[src/rtl/multiport_regfile.sv]
// -----------------------------------------------------------------------------
// multiport_regfile
// Register file with NRD combinational read ports and two prioritised write
// ports (port 1 wins on an index collision). A per-register busy scoreboard
// tracks reserved destinations, and a sticky flag records write conflicts.
//
// Parameters
//   NREGS    number of registers (power of two, >= 2)
//   RSIZE    register width in bits
//   NRD      number of read ports (1..4)
//   ZERO_REG 1 = register 0 reads as zero and ignores writes and reservations
//   BYPASS   1 = a read of an index written this cycle returns the write data
//
// Ports
//   clk_i      rising-edge clock
//   rst_i      asynchronous active-low reset
//   we_i       write enable per write port
//   widx_i     write index per port, port p at [p*IW +: IW]
//   wdata_i    write data per port, port p at [p*RSIZE +: RSIZE]
//   ridx_i     read index per read port, port k at [k*IW +: IW]
//   rdata_o    read data per read port (combinational)
//   rbusy_o    busy bit of the register each read port addresses (combinational)
//   rsv_i      reserve a destination register
//   rsv_idx_i  register to reserve
//   busy_o     busy scoreboard (registered)
//   werr_o     sticky write-conflict flag (registered)
// -----------------------------------------------------------------------------
module multiport_regfile #(
  parameter int NREGS    = 8,
  parameter int RSIZE    = 32,
  parameter int NRD      = 2,
  parameter int ZERO_REG = 1,
  parameter int BYPASS   = 1,
  localparam int IW      = $clog2(NREGS)
) (
  input  logic                 clk_i,
  input  logic                 rst_i,
  input  logic [1:0]           we_i,
  input  logic [2*IW-1:0]      widx_i,
  input  logic [2*RSIZE-1:0]   wdata_i,
  input  logic [NRD*IW-1:0]    ridx_i,
  output logic [NRD*RSIZE-1:0] rdata_o,
  output logic [NRD-1:0]       rbusy_o,
  input  logic                 rsv_i,
  input  logic [IW-1:0]        rsv_idx_i,
  output logic [NREGS-1:0]     busy_o,
  output logic                 werr_o
);

  localparam logic ZR = (ZERO_REG != 0);
  localparam logic BP = (BYPASS != 0);

  logic [IW-1:0]    w_widx0;
  logic [IW-1:0]    w_widx1;
  logic [RSIZE-1:0] w_wdata0;
  logic [RSIZE-1:0] w_wdata1;
  logic             w_we0;
  logic             w_we1;
  logic             w_rsv;
  logic             w_conflict;
  logic [NREGS-1:0] w_busy_nxt;

  logic [RSIZE-1:0] r_regs [NREGS];
  logic [NREGS-1:0] r_busy;
  logic             r_werr;

  assign w_widx0  = widx_i[IW-1:0];
  assign w_widx1  = widx_i[2*IW-1:IW];
  assign w_wdata0 = wdata_i[RSIZE-1:0];
  assign w_wdata1 = wdata_i[2*RSIZE-1:RSIZE];

  // Effective enables: nothing is accepted while in reset, and the hard-wired
  // zero register swallows writes and reservations. Killing the enable here
  // also keeps r0 out of the bypass path, the scoreboard and conflict detection.
  assign w_we0 = we_i[0] & rst_i & ~(ZR & (w_widx0 == '0));
  assign w_we1 = we_i[1] & rst_i & ~(ZR & (w_widx1 == '0));
  assign w_rsv = rsv_i & rst_i & ~(ZR & (rsv_idx_i == '0));

  // Both ports landing on the same live register in one cycle.
  assign w_conflict = w_we0 & w_we1 & (w_widx0 == w_widx1);

  // Next scoreboard state: a reserve beats a write to the same register so a
  // destination can be retired and re-issued back to back.
  always_comb begin
    w_busy_nxt = r_busy;
    for (int i = 0; i < NREGS; i++) begin
      if (w_rsv && (rsv_idx_i == IW'(i))) begin
        w_busy_nxt[i] = 1'b1;
      end else if ((w_we0 && (w_widx0 == IW'(i))) ||
                   (w_we1 && (w_widx1 == IW'(i)))) begin
        w_busy_nxt[i] = 1'b0;
      end else begin
        w_busy_nxt[i] = r_busy[i];
      end
    end
  end

  // Register storage; port 1 is checked first so it wins an index collision.
  always_ff @(posedge clk_i or negedge rst_i) begin
    if (!rst_i) begin
      for (int i = 0; i < NREGS; i++) begin
        r_regs[i] <= '0;
      end
    end else begin
      for (int i = 0; i < NREGS; i++) begin
        if (w_we1 && (w_widx1 == IW'(i))) begin
          r_regs[i] <= w_wdata1;
        end else if (w_we0 && (w_widx0 == IW'(i))) begin
          r_regs[i] <= w_wdata0;
        end
      end
    end
  end

  // Scoreboard and sticky conflict flag.
  always_ff @(posedge clk_i or negedge rst_i) begin
    if (!rst_i) begin
      r_busy <= '0;
      r_werr <= 1'b0;
    end else begin
      r_busy <= w_busy_nxt;
      r_werr <= r_werr | w_conflict;
    end
  end

  // Read ports with optional same-cycle bypass (port 1 data preferred).
  // r0 under ZERO_REG is never written, so the stored value is already zero.
  always_comb begin : p_read
    logic [IW-1:0]    w_ridx;
    logic [RSIZE-1:0] w_rdata;
    rdata_o = '0;
    rbusy_o = '0;
    for (int k = 0; k < NRD; k++) begin
      w_ridx = ridx_i[k*IW +: IW];
      if (BP && w_we1 && (w_widx1 == w_ridx)) begin
        w_rdata = w_wdata1;
      end else if (BP && w_we0 && (w_widx0 == w_ridx)) begin
        w_rdata = w_wdata0;
      end else begin
        w_rdata = r_regs[w_ridx];
      end
      rdata_o[k*RSIZE +: RSIZE] = w_rdata;
      rbusy_o[k]                = r_busy[w_ridx];
    end
  end

  assign busy_o = r_busy;
  assign werr_o = r_werr;

endmodule

[config.mk]
export PLATFORM = asap7
export DESIGN_NAME = multiport_regfile
export DESIGN_NICKNAME = d
export VERILOG_FILES = /design/src/rtl/multiport_regfile.sv
export SDC_FILE = /design/constraint.sdc
export NUM_CORES = 1
export LEC_CHECK = 0
export BUFFER_PORTS_ARGS = -buffer_cell BUFx2_ASAP7_75t_R
export CORE_MARGIN = 1
export CORE_UTILIZATION = 40
export CORNER = BC
export DETAILED_ROUTE_END_ITERATION = 10
export PLACE_DENSITY_LB_ADDON = 0.12
export SLEW_MARGIN = 0
export SYNTH_ARGS = -nofsm -noshare
export SYNTH_HDL_FRONTEND = slang
export SYNTH_SLANG_ARGS = --single-unit
[constraint.sdc]
# times in ps, capacitances in fF
create_clock -name clk_i -period 170 [get_ports clk_i]
set_clock_uncertainty 10 [all_clocks]
set_input_delay 8.5 -clock clk_i [delete_from_list [all_inputs] [get_ports clk_i]]
set_output_delay 8.5 -clock clk_i [all_outputs]
set_load 1 [all_outputs]
==> impl_metrics.yaml, run 1 <==
run_status:
  status: "finished with violations"
  failed_checks: "slew limit, setup timing"
timing:
  rsz0062_at_grt: "yes"
  fin_crit_sh: 1.39
  period_minus_slack_ps: 236
  finalSetupViolCount: 68
  slew_viol_final: 74
  clock.fmax_mhz: 4250
  layout_setup_ws_ps: -65.5
  tightest_slew_ps: 373
  slew_headroom: -0.164
  hold_viol: 0
  fin_hold_ws_ps: 1.88
placement:
  dp_cells: 2830
  post-dp-hpwl_mm: 6.86
  gp_congestion: 0.606
  io_buffers: 157
  dpl-instance-area_um2: 312
global_route:
  grt_use_m2: 0.363
  grt_pass1_wl_mm: 14.6
  m4_usage: 0.0297
  grt_use_total: 0.150
  grt_max_degree: 101
  grt_pass1_vias: 22900
  m3_usage: 0.313
  globalRouteOverflowTotal: 0
  grt_busiest_layer: "M2"
drt:
  wl_m2_mm: 3.66
  m4_length_mm: 1.35
  routed_via_density: 8.16
  via_count: 26600
  drt_iter0_drc: 767
  postRouteWirelength_mm: 10.4
  drt_pass1_iterations: 4
  ant_nets: 0
  drc: 0
  wl_per_cell_um: 3.18
  wl_m3_mm: 5.07
critical_path:
  r2r-end: "r_regs[67]$_DFFE_PN0P_"
  cp_common_cell: "AO221x1"
  r2r-start: "r_regs[67]$_DFFE_PN0P_"
  critPathTopFamily: "compound AO/OA/AOI/OAI gates"
  critical_path_class: "reg2out"
  worstPathArrival_ps: 217
  reg2reg_slack_ps: 19
  start_kind: "register"
  end_kind: "output pin"
  reg2regPathDepth: 6
  max_stage_delay_ps: 48
  cpMaxStageDelayCell: "DFFASRHQNx1"
  crit_fanout: 3
  crit_chain: "NOR2x1 -> AO21x1 -> AO221x1 -> AO221x1 -> OA21x2 -> BUFx3"
  required_ps: 152
  cp_num_buf_inv: 1
synthesis:
  ys_async_sr_fraction: 1.00
  synth_area_leaders: "DFFASRHQNx1 32%, AO21x1 16%, AND2x2 10%"
  synthFlopType: "DFFASRHQNx1"
  avgSynthCellArea_um2: 0.125
  yosys.area_share.simple: 0.217
  syn_area_um2: 277
  synth_warnings: 1
  synth_compound_area_frac: 0.361
  yosysSeqAreaShare: 0.317
  netlist_instances: 2216
  yosys.area.top_type: "DFFASRHQNx1"
  yosysTopAreaCellShare: 0.317
  ys_ff_latch: 232
  synth.lib_cells_used.distinct: 38
  synthAdderAreaFrac: 0
  synth_comb_area_leader: "compound AO/OA/AOI/OAI gates"
  synth_xor_area_frac: 0.00825
job:
  cap_violations: 0
pwr:
  ir_drop_uv: 8190
  power_density_nw_per_um2: 25800
  leakagePower_nw: 200
  power_mw: 9.04
finish:
  nFillCells: 3914
  final_common_cell: "AO21x1"
  finalNonFillerCells: 3263
  antenna_cells: 0
  utilization: 0.509
  nNetsFinal: 3097
  final_cell_mix: "490 x AO21x1, 411 x BUFx2, 326 x AND2x2"
  layout-drive-gt1-share: 0.464
  synthToLayoutAreaGrowth_pct: 26.3
  fin_area_um2: 351
  multiInputGateArea_um2: 163
  seq_area_um2: 87.9
die:
  dieHeight_um: 28.3
  dieArea_um2: 803
  fp.dieW_um: 28.3
  ios: 159
  coreArea_um2: 689
  row_count: 97
  start_util: 0.403
cts:
  path_clk_slew_ps: 13
  htree_levels: 1
  clock_latency_ps: 66
  cts_buffers: 16
  cts-root-buf: "BUFx8"
  cts_num_sinks: 232
  clock_path_buffers: 3
  cts_tree: "built"
hold_path:
  hp-class: "in2async"
==> tightest hold or removal path, stage by stage <==
cell and delay, ps:
BUFx5 15, BUFx2 21, BUFx3 20, BUFx6f 34
==> cells in the mapped netlist, drive strengths merged, types with 9 or more instances <==
cell type,number
AND4,9
AND2,327
AOI22,32
INV,95
NAND2,51
AO21,493
BUF,270
OAI21,23
OA21,130
AND3,45
AOI221,27
OA22,42
OR2,25
DFFASRHQN,232
XNOR2,9
AO221,157
OR3,9
NOR2,213
==> sequential cells by signal, indices dropped and copies added (netlist names) <==
signal,flops
r_regs,224
busy_o,7
werr_o,1
==> repair_timing <==
| action | 4_1_cts | 5_1_grt |
|---|---|---|
| endpoints found under the setup margin | 66 | 69 |
| gates cloned | 0 | 0 |
| hold endpoints to repair | 451 | 0 |
| gates resized for setup | 71 | 3 |
| hold buffers | 319 | 0 |
| setup buffers | 71 | 19 |
| pin swaps | 166 | 36 |
==> per-layer routing <==
layer / vias up / share of wire
M7: - / 0
M6: 0 / 0
M5: 0 / 0.028
M4: 235 / 0.13
M3: 2308 / 0.49
M2: 15000 / 0.35
M1: 9101 / -
==> logic make-up (layout without fill, tap and decap cells) <==
| logic type | after synthesis | count (layout) |
|---|---|---|
| AOI/OAI and AO/OA | 920 | 920 |
| xor gates and xnor gates | 14 | 14 |
| buffers and inverters | 365 | 938 |
| DFF | 232 | 232 |
| other | 2 | 233 |
| and+or+nand+nor | 683 | 683 |
==> stage by stage <==
step	setup WS, ps	setup TNS [ps]
2_1_floorplan	3.76	0
3_5_place_dp	-36.3	-6516
6_report	-65.5	-3876
3_3_place_gp	-35.2	-6450
5_1_grt	-72.8	-4321
4_1_cts	-68.3	-4040
==> where the power goes <==
part	total, mW	switching (mW)	internal (mW)
combinational	4.27	1.70	2.57
sequential	3.00	0.445	2.55
clock	1.77	0.827	0.946
==> worst max path at each step <==
stage | start | endpoint | slack, ps | cells past startpoint
finish | r_regs[109]$_DFFE_PN0P_ | rdata_o[45] | -66 | 6
detailed placement | ridx_i[3] | rdata_o[63] | -36 | 9
floorplan | ridx_i[5] | rdata_o[57] | 4 | 7
global placement | ridx_i[0] | rdata_o[5] | -35 | 8
global route | r_regs[21]$_DFFE_PN0P_ | rdata_o[21] | -73 | 6
CTS | r_regs[13]$_DFFE_PN0P_ | rdata_o[45] | -68 | 6
==> cell type report <==
| type | count | area share |
|---|---|---|
| Inverter | 95 | 0.0122 |
| Multi-Input combinational cell | 1617 | 0.465 |
| Sequential cell | 232 | 0.251 |
| Clock buffer | 23 | 0.0165 |
| Timing Repair Buffer | 818 | 0.206 |
| Tie cell | 233 | 0.0291 |
| Tap cell | 243 | 0.0202 |
| Clock inverter | 2 | 0.000499 |
(Power assumes the default switching activity.)
==> run 2: changes to the inputs <==
Clock period 170 ps to 259 ps, I/O delays scaled along.
==> impl_metrics.yaml, run 2 (synthesis results as in run 1) <==
run_status:
  status: "finished, final reports clean"
drt:
  wl_per_cell_um: 3.35
  drt_pass1_iterations: 4
  drc: 0
  postRouteWirelength_mm: 10.2
  routed_via_density: 8.46
  ant_nets: 0
  drt_iter0_drc: 699
  via_count: 25600
critical_path:
  max_stage_delay_ps: 52
  start_kind: "register"
  end_kind: "output pin"
  worstPathArrival_ps: 225
  cpMaxStageDelayCell: "DFFASRHQNx1"
  critical_path_class: "reg2out"
  crit_chain: "AND2x2 -> AO21x1 -> AOI22x1 -> AND3x1 -> OA22x2 -> BUFx2"
  crit_fanout: 3
  required_ps: 236
cts:
  cts_setup_buffers: 0
  hold_buffers: 320
  clock_latency_ps: 66
  post_cts_resize_count: 0
  cts_tree: "built"
  cts-root-buf: "BUFx8"
  cts_buffers: 16
  cts_num_sinks: 232
  htree_levels: 1
  clock_path_buffers: 3
  path_clk_slew_ps: 20
timing:
  slew_viol_final: 0
  rsz0062_at_grt: "no"
  period_minus_slack_ps: 248
  tightest_slew_ps: 288
  hold_viol: 0
  finalSetupViolCount: 0
  clock.fmax_mhz: 4030
  fin_crit_sh: 0.958
  slew_headroom: 0.0985
  setup_tns_ps: 0
finish:
  finalNonFillerCells: 3030
  largest_reg_flops: 224
  final_common_cell: "AO21x1"
  top_register: "r_regs"
  synthToLayoutAreaGrowth_pct: 17.0
  nNetsFinal: 2863
  final_cell_mix: "490 x AO21x1, 477 x BUFx2, 326 x AND2x2"
  antenna_cells: 0
  layout-drive-gt1-share: 0.418
  utilization: 0.471
pwr:
  power_density_nw_per_um2: 17100
  ir_drop_uv: 6430
  leakagePower_nw: 174
global_route:
  grt_use_total: 0.148
  grt_pass1_vias: 21800
  grt_pass1_wl_mm: 14.3
  globalRouteOverflowTotal: 0
  grt_max_degree: 94
placement:
  gp_congestion: 0.591
  post-dp-hpwl_mm: 6.24
  dp_cells: 2684
  io_buffers: 157
die:
  ios: 159
  dieArea_um2: 803
  coreArea_um2: 689
  dieHeight_um: 28.3
  fp.dieW_um: 28.3
  start_util: 0.403
  row_count: 97
job:
  cap_violations: 0
hold_path:
  hp-class: "in2reg"
-- run 2: cell types whose count changed in the layout (fill, tap and decap cells not counted), sizes merged --
cell and change:
INV +2, BUF -235
-- run 2: final cells by class --
type | count | area (µm²)
clock buffers | 22 | 5.85
clock inverters | 4 | 0.335
fillers | 3844 | 364
inverters | 95 | 4.21
multi-input cells | 1617 | 163
flip-flops and latches | 232 | 87.9
well taps | 243 | 7.09
tie cells | 233 | 10.2
repair buffers | 584 | 46.2
-- run 2: final timing paths --
path                            depth (start not counted)                    from  slack, ps                 endpoint
min in group asynchronous                               6                   rst_i          8   r_regs[10]$_DFFE_PN0P_
worst max-delay path                                    6   r_regs[0]$_DFFE_PN0P_         11               rdata_o[0]
worst min-delay path                                    5               widx_i[4]          5         werr_o$_DFF_PN0_
max in group asynchronous                               8                   rst_i         64  r_regs[202]$_DFFE_PN0P_
worst min register to register                          1   busy_o[4]$_DFFE_PN0P_         29    busy_o[4]$_DFFE_PN0P_
worst max register to register                          6  r_regs[65]$_DFFE_PN0P_        110   r_regs[65]$_DFFE_PN0P_
-- run 2: stage by stage --
stage	power (mW)	cell area, µm²	hold slack [ps]	setup WS (ps)
after floorplan	3.79	288	-14.0	83.9
after global placement	4.13	295	10.7	27.9
after detailed placement	4.14	295	10.8	28.0
after CTS	5.55	325	0.538	12.0
after global routing	5.72	325	1.81	5.82
final	5.57	325	4.82	11.0
-- run 2: per-layer routing --
layer  share of wire  routed length (µm)  track usage
M7                 0                   0            0
M3              0.47                4790        0.295
M5             0.031                 316       0.0277
M6           0.00039                   4            0
M4              0.14                1440       0.0465
M2              0.36                3620        0.352
-- run 2: worst max-delay path, delay by kind of cell (launching register included) --
family	cells	cell delay [ps]
flip-flops	1	52
buffers and inverters	1	13
AO/OA/AOI/OAI	3	47
AND/OR/NAND/NOR	2	43
-- run 2: report_power, final --
part           total (mW)  switching, mW  internal (mW)
logic                2.37          0.987           1.39
registers            2.01          0.337           1.67
clock network        1.18          0.548          0.636
==> run 3: changes to the inputs <==
--- a/config.mk
+++ b/config.mk
@@ -11,4 +11,5 @@
 export CORNER = BC
 export DETAILED_ROUTE_END_ITERATION = 10
+export GPL_TIMING_DRIVEN = 0
 export PLACE_DENSITY_LB_ADDON = 0.12
 export SLEW_MARGIN = 0
--- a/constraint.sdc
+++ b/constraint.sdc
@@ -4,3 +4,3 @@
 set_input_delay 12.95 -clock clk_i [delete_from_list [all_inputs] [get_ports clk_i]]
 set_output_delay 12.95 -clock clk_i [all_outputs]
-set_load 1 [all_outputs]
+set_load 2 [all_outputs]
==> impl_metrics.yaml, run 3 (synthesis results as in run 1) <==
run_status:
  status: "finished, final reports clean"
cts:
  cts_buffers: 16
  htree_levels: 1
  clock_path_buffers: 3
  path_clk_slew_ps: 16
  cts_num_sinks: 232
  cts-root-buf: "BUFx8"
  clock_latency_ps: 68
  cts_tree: "built"
pwr:
  power_mw: 5.73
  ir_drop_uv: 8610
  swShare: 0.346
  power_density_nw_per_um2: 17100
  leakagePower_nw: 182
  switching_power_mw: 1.98
  p_clk_frac: 0.211
  power_frac_seq: 0.353
  intPower_mw: 3.75
  p_comb_frac: 0.436
timing:
  finalSetupViolCount: 0
  slew_headroom: 0.0439
  clock.fmax_mhz: 3920
  hold_viol: 0
  fin_hold_ws_ps: 1.92
  period_minus_slack_ps: 255
  tightest_slew_ps: 306
  layout_setup_ws_ps: 3.60
  rsz0062_at_grt: "no"
  fin_crit_sh: 0.986
  slew_viol_final: 0
critical_path:
  cp_common_cell: "BUFx2"
  critical_path_class: "in2out"
  crit_chain: "BUFx12f -> BUFx16f -> BUFx2 -> BUFx2 -> BUFx3 -> AND2x4 -> NAND2x1 -> NOR2x1 -> BUFx2 -> AO21x1 -> OA22x2 -> BUFx2"
  cpMaxStageDelayCell: "BUFx2"
  end_kind: "output pin"
  start_kind: "primary input"
  required_ps: 236
  crit_fanout: 10
  worstPathArrival_ps: 232
  max_stage_delay_ps: 30
global_route:
  grt_max_degree: 68
  globalRouteOverflowTotal: 0
  grt_pass1_wl_mm: 16.3
  grt_pass1_vias: 22900
  grt_use_total: 0.175
placement:
  io_buffers: 84
  place_ws_ps: -85.0
  dpl-instance-area_um2: 302
  gp_congestion: 0.639
  dp_cells: 2777
  post-dp-hpwl_mm: 7.74
drt:
  wl_per_cell_um: 3.84
  ant_nets: 0
  m4_length_mm: 1.91
  via_count: 27300
  postRouteWirelength_mm: 12.2
  wl_m3_mm: 5.82
  routed_via_density: 8.65
  drc: 0
  drt_iter0_drc: 707
  wl_m2_mm: 4.03
  drt_pass1_iterations: 5
finish:
  fin_area_um2: 336
  nNetsFinal: 2996
  finalNonFillerCells: 3162
  antenna_cells: 0
  final_common_cell: "BUFx2"
  synthToLayoutAreaGrowth_pct: 21.0
  layout-drive-gt1-share: 0.443
  top_register: "r_regs"
  largest_reg_flops: 224
  final_cell_mix: "626 x BUFx2, 492 x AO21x1, 325 x AND2x2"
die:
  dieArea_um2: 803
  fp.dieW_um: 28.3
  dieHeight_um: 28.3
  start_util: 0.403
  coreArea_um2: 689
  row_count: 97
  ios: 159
job:
  cap_violations: 0
hold_path:
  hp-class: "in2async"
==> run 3: cell types whose count changed in the layout (fill, tap and decap cells not counted), moves of 2 or more <==
cell	previous run	this run
BUFx3	73	48
BUFx4f	0	4
BUFx2	477	626
BUFx12f	0	3
BUFx6f	34	30
BUFx8	6	11
INVx4	3	0
AO21x1	490	492
AO21x2	3	1
BUFx16f	14	17
==> run 3: per-stage QoR <==
step | util | TNS (ps)
after floorplan | - | 0
after global placement | 0.437 | -118959
after detailed placement | 0.438 | -15614
after CTS | 0.487 | 0
after global routing | 0.487 | 0
final | 0.487 | 0
==> run 3: critical path, delay by kind of cell <==
family | cells | cell delay, ps
AO/OA/AOI/OAI | 2 | 41
buffers and inverters | 7 | 111
AND/OR/NAND/NOR | 3 | 54
==> run 3: worst paths after layout <==
kind | startpoint | to | slack [ps] | cells past startpoint
max | rst_i | rdata_o[28] | 4 | 12
min | rst_i | r_regs[72]$_DFFE_PN0P_ | 2 | 6
max reg2reg | r_regs[72]$_DFFE_PN0P_ | r_regs[72]$_DFFE_PN0P_ | 109 | 6
min reg2reg | busy_o[4]$_DFFE_PN0P_ | busy_o[4]$_DFFE_PN0P_ | 29 | 1
max in group asynchronous | rst_i | r_regs[158]$_DFFE_PN0P_ | 151 | 4
min in group clk_i | wdata_i[17] | r_regs[113]$_DFFE_PN0P_ | 3 | 5
==> run 3: power groups by stage <==
stage          Sequential [mW]  Combinational, mW  Clock [mW]
6_report                  2.02               2.50        1.21
5_1_grt                   2.04               2.57        1.24
4_1_cts                   2.02               2.46        1.20
3_5_place_dp              2.04               2.20           0
3_3_place_gp              2.06               2.18           0
2_1_floorplan             1.99               1.84           0
==> run 3: per-layer routing <==
metal	part of all wire	vias up	GRT usage
M2	0.33	15200	0.394
M4	0.16	324	0.0669
M5	0.032	7	0.0315
M3	0.48	2878	0.362
M1	-	8900	-
M6	0.00033	0	0
M7	0	-	0
==> run 3: cell type report <==
type,instances,area [µm²]
flip-flops and latches,232,87.9
multi-input cells,1617,163
repair buffers,447,34.5
clock inverters,1,0.190
inverters,95,4.21
plain buffers,270,22.5
clock buffers,24,6.09
well taps,243,7.09
tie cells,233,10.2
fillers,3818,353
==> run 3: timing repair <==
item                       4_1_cts  5_1_grt
hold buffers                   340        2
hold endpoints to repair       429        3
pin swaps                        3        0
gates resized for setup         23        2
setup buffers                    9        0
setup endpoints to repair       67       10
cloned                           9        0
